==> src/rtl/s2p_pkg.sv <==
// Shared types for the serial-to-parallel receiver: FSM state encoding and default width.
package s2p_pkg;

  localparam int DEFAULT_WIDTH = 8;

  typedef enum logic {
    S_IDLE  = 1'b0,
    S_SHIFT = 1'b1
  } state_t;

endpackage

==> src/rtl/s2p_hold_reg.sv <==
// One-entry output holding register with valid/ready handshake and a load-when-full drop pulse.
module s2p_hold_reg #(
  parameter int WIDTH = 8
) (
  input  logic             clk,
  input  logic             rst,
  input  logic             load,
  input  logic [WIDTH-1:0] load_data,
  input  logic             ready,
  output logic [WIDTH-1:0] data,
  output logic             valid,
  output logic             drop
);

  // Handshake: a word transfers on any edge where valid & ready; data is stable
  // while valid=1. A load that coincides with a transfer refills without a bubble;
  // a load while full and not being drained is dropped and reported via drop.
  logic accept;

  assign accept = load & (~valid | ready);
  assign drop   = load & valid & ~ready;

  always_ff @(posedge clk or posedge rst) begin
    if (rst) begin
      data  <= '0;
      valid <= 1'b0;
    end else if (accept) begin
      data  <= load_data;
      valid <= 1'b1;
    end else if (valid && ready) begin
      valid <= 1'b0;
    end
  end

endmodule

==> src/rtl/serial_to_parallel.sv <==
// MSB-first framed serial receiver: shifts qualified bits into WIDTH-bit words and
// hands them to a holding register, with sticky overrun and framing-error flags.
module serial_to_parallel
  import s2p_pkg::*;
#(
  parameter int WIDTH = DEFAULT_WIDTH
) (
  input  logic             clk,
  input  logic             rst,
  input  logic             serial_in,
  input  logic             bit_valid,
  input  logic             frame_start,
  output logic [WIDTH-1:0] data_out,
  output logic             data_valid,
  input  logic             data_ready,
  output logic             overrun,
  output logic             frame_err,
  input  logic             clear_flags,
  output state_t           state_dbg
);

  localparam int CW = $clog2(WIDTH + 1);
  localparam logic [CW-1:0] LAST_IDX = CW'(WIDTH - 1);

  state_t           state, state_nxt;
  logic [WIDTH-1:0] sr, sr_nxt;
  logic [CW-1:0]    count, count_nxt;
  logic             word_done;
  logic             frame_evt;
  logic             drop;

  assign state_dbg = state;

  always_ff @(posedge clk or posedge rst) begin
    if (rst) begin
      state <= S_IDLE;
      sr    <= '0;
      count <= '0;
    end else begin
      state <= state_nxt;
      sr    <= sr_nxt;
      count <= count_nxt;
    end
  end

  always_comb begin
    state_nxt = state;
    sr_nxt    = sr;
    count_nxt = count;
    word_done = 1'b0;
    frame_evt = 1'b0;
    if (bit_valid) begin
      case (state)
        S_IDLE: begin
          if (frame_start) begin
            sr_nxt    = {sr[WIDTH-2:0], serial_in};
            count_nxt = CW'(1);
            state_nxt = S_SHIFT;
          end
        end
        S_SHIFT: begin
          sr_nxt = {sr[WIDTH-2:0], serial_in};
          if (frame_start) begin
            // Restart: older bits left in sr are shifted out before this word completes.
            frame_evt = 1'b1;
            count_nxt = CW'(1);
          end else if (count == LAST_IDX) begin
            word_done = 1'b1;
            count_nxt = '0;
            state_nxt = S_IDLE;
          end else begin
            count_nxt = count + CW'(1);
          end
        end
        default: state_nxt = S_IDLE;
      endcase
    end
  end

  // The completed word is loaded straight from the shift path, so it is visible
  // in the cycle right after its last bit.
  s2p_hold_reg #(.WIDTH(WIDTH)) u_hold (
    .clk       (clk),
    .rst       (rst),
    .load      (word_done),
    .load_data (sr_nxt),
    .ready     (data_ready),
    .data      (data_out),
    .valid     (data_valid),
    .drop      (drop)
  );

  always_ff @(posedge clk or posedge rst) begin
    if (rst) begin
      overrun   <= 1'b0;
      frame_err <= 1'b0;
    end else begin
      overrun   <= drop | (overrun & ~clear_flags);
      frame_err <= frame_evt | (frame_err & ~clear_flags);
    end
  end

endmodule

==> config.mk <==
export PLATFORM = asap7
export DESIGN_NAME = serial_to_parallel
export DESIGN_NICKNAME = d
export VERILOG_FILES = /design/src/rtl/s2p_pkg.sv /design/src/rtl/s2p_hold_reg.sv /design/src/rtl/serial_to_parallel.sv
export SDC_FILE = /design/constraint.sdc
export NUM_CORES = 1
export LEC_CHECK = 0
export ABC_CLOCK_PERIOD_IN_PS = 240
export BUFFER_PORTS_ARGS = -buffer_cell BUFx2_ASAP7_75t_R
export CAP_MARGIN = 10
export CORE_ASPECT_RATIO = 1.5
export CORE_MARGIN = 2.5
export CORE_UTILIZATION = 57
export CORNER = TC
export DETAILED_ROUTE_END_ITERATION = 6
export PLACE_DENSITY = 0.8
export SETUP_SLACK_MARGIN = 40.0
export SLEW_MARGIN = 20
export SYNTH_ARGS = -nofsm -noshare
export SYNTH_HDL_FRONTEND = slang
export SYNTH_SLANG_ARGS = --single-unit
==> constraint.sdc <==
# times in ps, capacitances in fF
create_clock -name clk -period 240 [get_ports clk]
set_input_delay 48 -clock clk [delete_from_list [all_inputs] [get_ports clk]]
set_output_delay 48 -clock clk [all_outputs]
set_load 5 [all_outputs]
# ---- Word-level counts from Yosys, hierarchy flattened
# Cells that the tools add are included.
dict set report classes {
  addsub 1
  n_eq_ne 2
  muxes 19
  n_bitwise 12
  n_reduce_logical 3
}
# cell n
set ops {}
lappend ops {{8-bit two-way mux} 2}
lappend ops {{8-bit one-hot mux with 2 select lines} 1}
lappend ops {{4-bit two-way mux} 3}
lappend ops {{1-bit two-way mux} 11}
lappend ops {{4-bit one-hot mux with 2 select lines} 1}
lappend ops {{1-bit bitwise AND} 5}
lappend ops {{4-bit by 1-bit adder with 4-bit output, second input constant} 1}
lappend ops {{4-bit by 3-bit == test with 1-bit output, second input constant} 1}
lappend ops {{1-bit NOT} 4}
lappend ops {{1-bit OR} 3}
lappend ops {{2-bit != test, second input constant} 1}
lappend ops {{1-bit one-hot mux with 2 select lines} 1}
lappend ops {{2-bit AND reduction} 1}
lappend ops {{2-bit nonzero test} 1}
lappend ops {{1-bit logical AND} 1}
dict set report totals {
  ff_bits 24
  output_inout_bits 12
  wordCells 44
}

# ---- Logic depth before layout (Yosys ltp)
# Gate-level depths: netlist of run 1.
dict set report depth {
  depth_word 8
  ltp_mapped 5
  depth_no_buf 4
}

# ---- Hierarchy
# Synthesis of run 1 repeated with hierarchy kept, for this count alone.
dict set report hier_totals {
  cells_unflattened 109
  hier_area_um2 16.840
}
# mod instances cells_per_inst area_per_inst_um2
set modules_own_cells {}
lappend modules_own_cells {serial_to_parallel 1 68 10.906}
lappend modules_own_cells {s2p_hold_reg 1 41 5.934}

# ---- Least setup slack after synthesis of run 1
# No wires, ideal clock.
dict set report synth_path {
  kind {register to register}
  startpoint {reg count[1]}
  endpoint {reg u_hold.data[0]}
  setup_ps 19.0
  t_arrival_ps 202.5
  slack_ps 18.5
  stages_incl_launch_ff 6
  n_path_buf 1
  period_less_slack_ps 221.5
  path_cell_list {DFFASRHQNx1 > NOR2x2 > AND5x2 > BUFx12f > AO31x2 > OA21x2}
}
dict set report synth_via {
  elab_chain_cells 6
}
# item line_no
set synth_rtl {}
lappend synth_rtl {{start: declaration} serial_to_parallel.sv:27} ;# logic [CW-1:0] count, count_nxt;
lappend synth_rtl {{start signal: assignment} serial_to_parallel.sv:42} ;# count <= count_nxt;
lappend synth_rtl {{4-bit by 3-bit == test with 1-bit output} serial_to_parallel.sv:67} ;# end else if (count == LAST_IDX) begin
lappend synth_rtl {{1-bit two-way mux} serial_to_parallel.sv:67}
lappend synth_rtl {{1-bit two-way mux} serial_to_parallel.sv:63} ;# if (frame_start) begin
lappend synth_rtl {{1-bit two-way mux} serial_to_parallel.sv:53} ;# case (state)
lappend synth_rtl {{1-bit two-way mux} serial_to_parallel.sv:52} ;# if (bit_valid) begin
lappend synth_rtl {{1-bit bitwise AND} s2p_hold_reg.sv:20} ;# assign accept = load & (~valid | ready);
lappend synth_rtl {{end signal: assignment} s2p_hold_reg.sv:28} ;# data <= load_data;
lappend synth_rtl {{end: declaration} s2p_hold_reg.sv:10} ;# output logic [WIDTH-1:0] data,
# No other way between the ends.
# A chain may end at the register's enable or synchronous reset.

# ---- Worst setup path in the final report of run 1
# Ends and elaborated chain as after synthesis.

==> results of run 1 <==
metal layers:
layer  vias up  track usage, %  share of wire (%)
M7           -               0                  0
M6           0               0                  0
M5           0           2.419                5.3
M4          17           1.563                9.8
M3          91           9.194                 55
M2         753           7.147                 30
M1         494               -                  -
power breakdown:
group	leakage, nW	switching, mW	total, mW	internal (mW)
logic	15.2	0.111	0.243	0.133
registers	4.14	0.0143	0.155	0.140
clock network	0.443	0.0354	0.0623	0.0269
timing repair:
item                       4_1_cts  5_1_grt
hold buffers                     0        1
pin swaps                        4        1
hold endpoints to repair         0        2
setup endpoints to repair       33       29
setup buffers                   18        8
cloned                           1        0
gates resized for setup         19        5
tightest hold or removal path: stages:
cell	delay (ps)
BUFx2	14
BUFx2	18
OAI22x1	8
cell families after synthesis:
| group | count (synthesis) | synth area share, % |
|---|---|---|
| buf+inv | 26 | 9.774 |
| flops | 24 | 50.40 |
| compound gates | 43 | 32.15 |
| simple gates | 11 | 7.431 |
| other cells | 1 | 0.2423 |
per-stage QoR:
| stage | cells | hold slack, ps | power, mW | worst slack [ps] | util (%) |
|---|---|---|---|---|---|
| 2_1_floorplan | 128 | 42.73 | 0.2901 | 22.47 | - |
| 3_3_place_gp | 199 | 55.99 | 0.3299 | 18.13 | 74.75 |
| 3_5_place_dp | 199 | 56.63 | 0.3324 | 14.88 | 74.75 |
| 4_1_cts | 222 | 0.5226 | 0.4375 | 17.22 | 83.04 |
| 5_1_grt | 231 | 13.52 | 0.4743 | 9.622 | 86.06 |
| 6_report | 231 | 16.93 | 0.4606 | 13.59 | 86.06 |
path summary, 6_finish.rpt:
kind	start	endpoint	cells past startpoint
min in group asynchronous	rst	frame_err	3
worst max-delay path	count[1]	u_hold.data[0]	5
worst min-delay path	clear_flags	frame_err	3
worst min register to register	sr[7]	sr[7]	1
max in group asynchronous	rst	count[1]	3
worst max register to register	count[1]	u_hold.data[0]	5
flip-flops by register name (all words and copies together) (netlist names):
signal,flops
state_dbg,1
u_hold.valid,1
sr,8
frame_err,1
count,4
overrun,1
u_hold.data,8
placed cells by master, fill, tap and decap left out:
cell type    count
AO21x2           3
NAND2x1          3
BUFx2           10
AND5x2           1
BUFx4f           1
AOI21x1         10
NOR2x2           2
AO21x1           2
OA21x2           9
DFFASRHQNx1     24
OR4x1            1
AND5x1           1
OAI22x1          3
NAND3x1          1
OR2x2            2
AO32x1           1
INVx1           16
INVx2            2
AO31x2           8
OA211x2          8
TIEHIx1         24
BUFx6f           4
BUFx8            1
INVx3            1
BUFx3           45
final cells by class:
| cell class | count | area, sq um |
|---|---|---|
| Timing Repair Buffer | 57 | 5.147 |
| Fill cell | 111 | 4.097 |
| Tap cell | 48 | 1.400 |
| Sequential cell | 24 | 9.098 |
| Tie cell | 24 | 1.050 |
| Clock buffer | 4 | 0.3937 |
| Inverter | 19 | 0.8894 |
| Multi-Input combinational cell | 55 | 7.319 |
==> impl_results.md, run 1 <==
- First drt pass iteration count: 4
- CTS clk-pin slew, worst paths: 40 ps
- Die width: 9.594 um
- Arrival time worst endpoint: 262 ps
- Cell taking the most area after synthesis: DFFASRHQNx1
- Initial Util: 61.41%
- CTS tree: done
- R2R Setup Slk: ~14 ps
- Max incr delay on CP: 78 ps
- Top cells by area, synth: DFFASRHQNx1 50%, AO31x2 10%, AOI21x1 6.5%
- Family with the most delay on the worst path: flip-flops
- Setup crit start kind: register
- TNS Setup: 0 ps
- Core Box Area: 29.39 sq um
- Post-synth top cells: 24 x DFFASRHQNx1, 17 x INVx1, 10 x AOI21x1, 9 x OA21x2
- Count of pins over their slew limit: 0
- Number of global-route vias before repair: between 1,000 and 1,500
- DR WL/cell: approximately 1.7 um
- GR Overflow Total: 0
- M4 WL post-DR: 39 um
- Max_cap viols: 0
- Seq/Total Area, Yosys: 50.40%
- First-pass GRT wire length: 591 um
- Worst EP required: 275 ps
- Initial DRC count: 43
- Routed Antenna Nets: 0
- Max frequency: about 4400 MHz
- Die area: roughly 110 sq um
- Final period util: 94.34%
- Routability cong.: 0.5253
- M2 wire length: 118 um
- Routed M3 length: roughly 220 um
- Top-count cell post-synth: DFFASRHQNx1
- Nets@finish: between 150 and 200
- Synth top area share: 50.40%
- CTS Buf Count: 3
- Final Setup Violations: 0
- Placement Cell Area: 21.97 sq um
- Area delta synth->final: 40.15%
- Clock Tree Buf Depth: 2
- Port bufs: 18
- Worst Max-Slew Pin Slew: 74.82 ps
- CP cell instances: NOR2x2, AND5x2, BUFx6f, AO31x2, OA21x2
- Worst VDD drop: around 7400 uV
- WP buf/inv: 1
- N_diodes: 0
- Min-Delay Path Class: in2reg
- Syn Inst Count: 105
- Final instance area: 25.30 sq um
- Largest net degree at the start of global routing: 25
- GRT Util Overall: 4.197%
- Top-Level Pins: 19
- H-tree depth: 1
- Crit path capture type: register
- Slowest-stage cell, CP: DFFASRHQNx1
- Vias: 1,355
- Commonest register cell after synthesis: DFFASRHQNx1
- Hpwl dp: 270.9 um
- Std cell rows: 24
- Worst Skew: 4.245 ps
- Worst skew pair latency: 50 ps
- Synth warn: 1
- Worst-path fanout max: 6
- Share of cells above drive strength 1: between 50 and 60%
- CTS Root Cell: BUFx2
- Number of synthesized register bits: 24
- CTS Sinks: 24
- Synth async-reset ratio: 100.0%
- Status: completed
- Mapped Area: 18.05 sq um
- Synth cell types: 25
- P_leak: between 15 and 20 nW
- Slew margin rel.: 76.62%
- Fin crit period: ~230 ps
- DR DRC count: 0
- PD cells: between 15,000 and 20,000 mW/mm^2
- Via density: 5.866
- Crit Path Category: reg2reg
- Post-Syn Area per Cell: 0.1719 sq um
- Die height: 11.89 um
- RSZ-0062 raised after global routing: true
- Fin. Hold Viols: 0
- Post-Route WL: 399 um
Note: power is estimated with default switching activity, not from simulation.
==> inputs of run 2 (changes only) <==
--- a/config.mk
+++ b/config.mk
@@ -9,13 +9,14 @@
 export BUFFER_PORTS_ARGS = -buffer_cell BUFx2_ASAP7_75t_R
 export CAP_MARGIN = 10
 export CORE_ASPECT_RATIO = 1.5
-export CORE_MARGIN = 2.5
-export CORE_UTILIZATION = 57
+export CORE_MARGIN = 1
+export CORE_UTILIZATION = 35
 export CORNER = TC
 export DETAILED_ROUTE_END_ITERATION = 6
-export PLACE_DENSITY = 0.8
 export SETUP_SLACK_MARGIN = 40.0
 export SLEW_MARGIN = 20
 export SYNTH_ARGS = -nofsm -noshare
 export SYNTH_HDL_FRONTEND = slang
+export SYNTH_HIERARCHICAL = 1
+export SYNTH_MINIMUM_KEEP_SIZE = 0
 export SYNTH_SLANG_ARGS = --single-unit
==> run 2 against run 1 <==
Compared with the run above: the run now ends with setup timing unresolved; sequential power is 9.7% higher; synthesized cell count is 3.8% higher; count of clock-buffer cells in the layout is 1 lower; power is 8.2% lower; final area is 5.9% lower; first-iteration DRC count is 21% lower; die area is 30% lower; non-clock buffer count is 6 lower; clock power is 25% lower; cell count is 4.8% higher; via count is 12% lower; fmax is 7.3% lower; critical path type unchanged.
==> impl_results.md, run 2 <==
- Status: finished with violations
- Failing checks: setup timing
- Area delta synth->final: 41.30%
- Setup crit start kind: register
- Arrival time worst endpoint: 278 ps (+16 ps)
- CTS clk-pin slew, worst paths: 38 ps (about the same)
- Fin. Hold Viols: 0 (unchanged)
- Final Setup Violations: 8 (+8)
- Post-Syn Area per Cell: 0.1545 sq um (-10%)
- GRT Util Overall: 5.042% (+0.84 points)
- TNS Setup: -21.57 ps (-21.57 ps)
- Top cells by area, synth: DFFASRHQNx1 54%, AOI21x1 6.9%, OA211x2 5.5%
- Final period util: 101.8% (+7.4 points)
- Initial Util: 35.83% (-26 points)
- Most frequent cells in the layout: 40 x BUFx3, 24 x DFFASRHQNx1, 24 x TIEHIx1
- Die area: 80.42 sq um (-30%)
- Die width: 7.663 um (-20%)
- Post-synth top cells: 24 x DFFASRHQNx1, 17 x INVx1, 10 x AOI21x1, 9 x NAND2x1, 9 x OA21x2
- Placement Cell Area: 21.21 sq um (-3.5%)
- Cell taking the most area after synthesis: DFFASRHQNx1
- Hpwl dp: 229.7 um (-15%)
- H-tree depth: 1 (unchanged)
- Worst VDD drop: 7356 uV (-0.41%)
- Total power: 0.4226 mW (-8.2%)
- Setup ws final: -4.227 ps (-17.82 ps)
- Min-Delay Path Class: in2async
- Max frequency: 4095 MHz (-7.3%)
- Via density: 4.946 (-16%)
- Port bufs: 18 (unchanged)
- Biggest regs: sr (8), u_hold/data (8), count (4)
- Seq/Total Area, Yosys: 54.03% (+3.6 points)
- Commonest register cell after synthesis: DFFASRHQNx1
- Fin crit period: 244.2 ps (+17.82 ps)
- Routability cong.: 0.4837 (-7.9%)
- Worst skew pair latency: 48 ps (-2 ps)
- Max_cap viols: 0 (unchanged)
- RSZ-0062 raised after global routing: true
- Slew margin rel.: 59.42% (-17 points)
- CP cell instances: NOR2x1, AND4x1, AND2x2, OAI21x1, BUFx3, NAND2x1, OA21x2
- DR WL/cell: 1.298 um (-25%)
- CTS Sinks: 24 (unchanged)
- Std cell rows: 31 (+29%)
- Routed Antenna Nets: 0 (unchanged)
- Synth async-reset ratio: 100.0% (unchanged)
- Die height: 10.50 um (-12%)
- CTS tree: done
- CTS Buf Count: 3 (unchanged)
- Share of cells above drive strength 1: 43.89% (-9.1 points)
- Cts hold-fix bufs: 0 (unchanged)
- Mapped Area: 16.84 sq um (-6.7%)
- DR DRC count: 0 (unchanged)
- Final instance area: 23.79 sq um (-5.9%)
- Count of pins over their slew limit: 0 (unchanged)
- Slowest-stage cell, CP: DFFASRHQNx1
- First drt pass iteration count: 2 (-2)
- Vias: 1,197 (-12%)
- Core Box Area: 47.01 sq um (+60%)
- P_leak: 20.03 nW (+1.4%)
- Family with the most delay on the worst path: simple AND/OR/NAND/NOR gates
- WP buf/inv: 1 (unchanged)
- Worst Max-Slew Pin Slew: 129.9 ps (+55.04 ps)
- Clock Tree Buf Depth: 2 (unchanged)
- First-pass GRT wire length: 528 um (-11%)
- Number of global-route vias before repair: 1,245 (+2.0%)
- Syn Inst Count: 109 (+3.8%)
- Worst-path fanout max: 6 (unchanged)
- Most common cell after layout, fill and taps aside: BUFx3
- Synth top area share: 54.03% (+3.6 points)
- GR Overflow Total: 0 (unchanged)
- CTS Root Cell: BUFx2
- PD cells: 17,760 mW/mm^2 (-2.4%)
- Crit path capture type: register
- Worst Skew: 4.215 ps (-0.02984 ps)
- Synth warn: 33 (+32)
- Synth cell types: 24 (-4.0%)
- Top-count cell post-synth: DFFASRHQNx1
- Max incr delay on CP: 74 ps (-5 ps)
- Post-Route WL: 314 um (-21%)
- Nets@finish: 189 (-1.0%)
- Initial DRC count: 34 (-21%)
- Top-Level Pins: 19 (unchanged)
- N_diodes: 0 (unchanged)
- Worst EP required: 274 ps (about the same)
- Crit Path Category: reg2reg
- Number of synthesized register bits: 24 (unchanged)
- Largest net degree at the start of global routing: 16 (-36%)
## run 2: cell types whose count changed after synthesis, moves of 2 or more
cell | previous run | this run
AND2x2 | 0 | 2
AND4x1 | 0 | 3
AO31x2 | 8 | 0
BUFx2 | 2 | 0
NAND2x1 | 3 | 9
NOR2x1 | 1 | 7
OAI22x1 | 3 | 0
OR3x1 | 0 | 2
## run 2: where the power goes
| group | total (mW) | internal (mW) | switching, mW |
|---|---|---|---|
| combinational | 0.205 | 0.108 | 0.0969 |
| sequential | 0.170 | 0.151 | 0.0198 |
| clock | 0.0469 | 0.0131 | 0.0338 |
## run 2: final cells by class
cell class | count | area (sq um)
Clock buffer | 3 | 0.2187
Fill cell | 292 | 23.21
Inverter | 19 | 0.8894
Multi-Input combinational cell | 59 | 6.065
Sequential cell | 24 | 9.098
Tap cell | 62 | 1.808
Tie cell | 24 | 1.050
Timing Repair Buffer | 51 | 4.666
## run 2: per-layer routing
layer,up-vias,global-route usage (%),wire length [um]
M4,15,1.238,16
M6,0,0,0
M7,-,0,0
M1,474,-,-
M3,47,11.55,186
M5,0,2.296,13
M2,661,9.147,97
## run 2: stage by stage
step                      cells  util [%]  hold WS (ps)  setup WS (ps)
final                       242     50.62         8.475         -4.227
after global placement      216     45.13         54.36          3.518
after floorplan             131         -         45.59         -26.95
after CTS                   233     48.82         8.446         -2.204
after global routing        242     50.62         8.930         -11.82
after detailed placement    216     45.13         56.89         0.6545
## run 2: kinds of logic after synthesis
logic type | share of synthesized area [%]
AND/OR/NAND/NOR | 13.25
other | 0.5195
AO/OA/AOI/OAI | 22.42
buffers and inverters | 9.784
flip-flops | 54.03
## run 2: final timing paths
kind,depth (start not counted),slack [ps],to,startpoint
worst min register to register,1,54,count[3],count[3]
worst max-delay path,7,-4,u_hold/data[2],count[2]
worst max register to register,7,-4,u_hold/data[2],count[2]
min in group clk,3,18,overrun,clear_flags
max in group asynchronous,2,188,sr[4],rst
worst min-delay path,2,8,u_hold/data[0],rst
## run 2: repair_timing
item / CTS / global route
setup buffers: 14 / 8
setup endpoints to repair: 27 / 28
pin swaps: 4 / 4
gates resized for setup: 15 / 3
gates cloned: 0 / 1
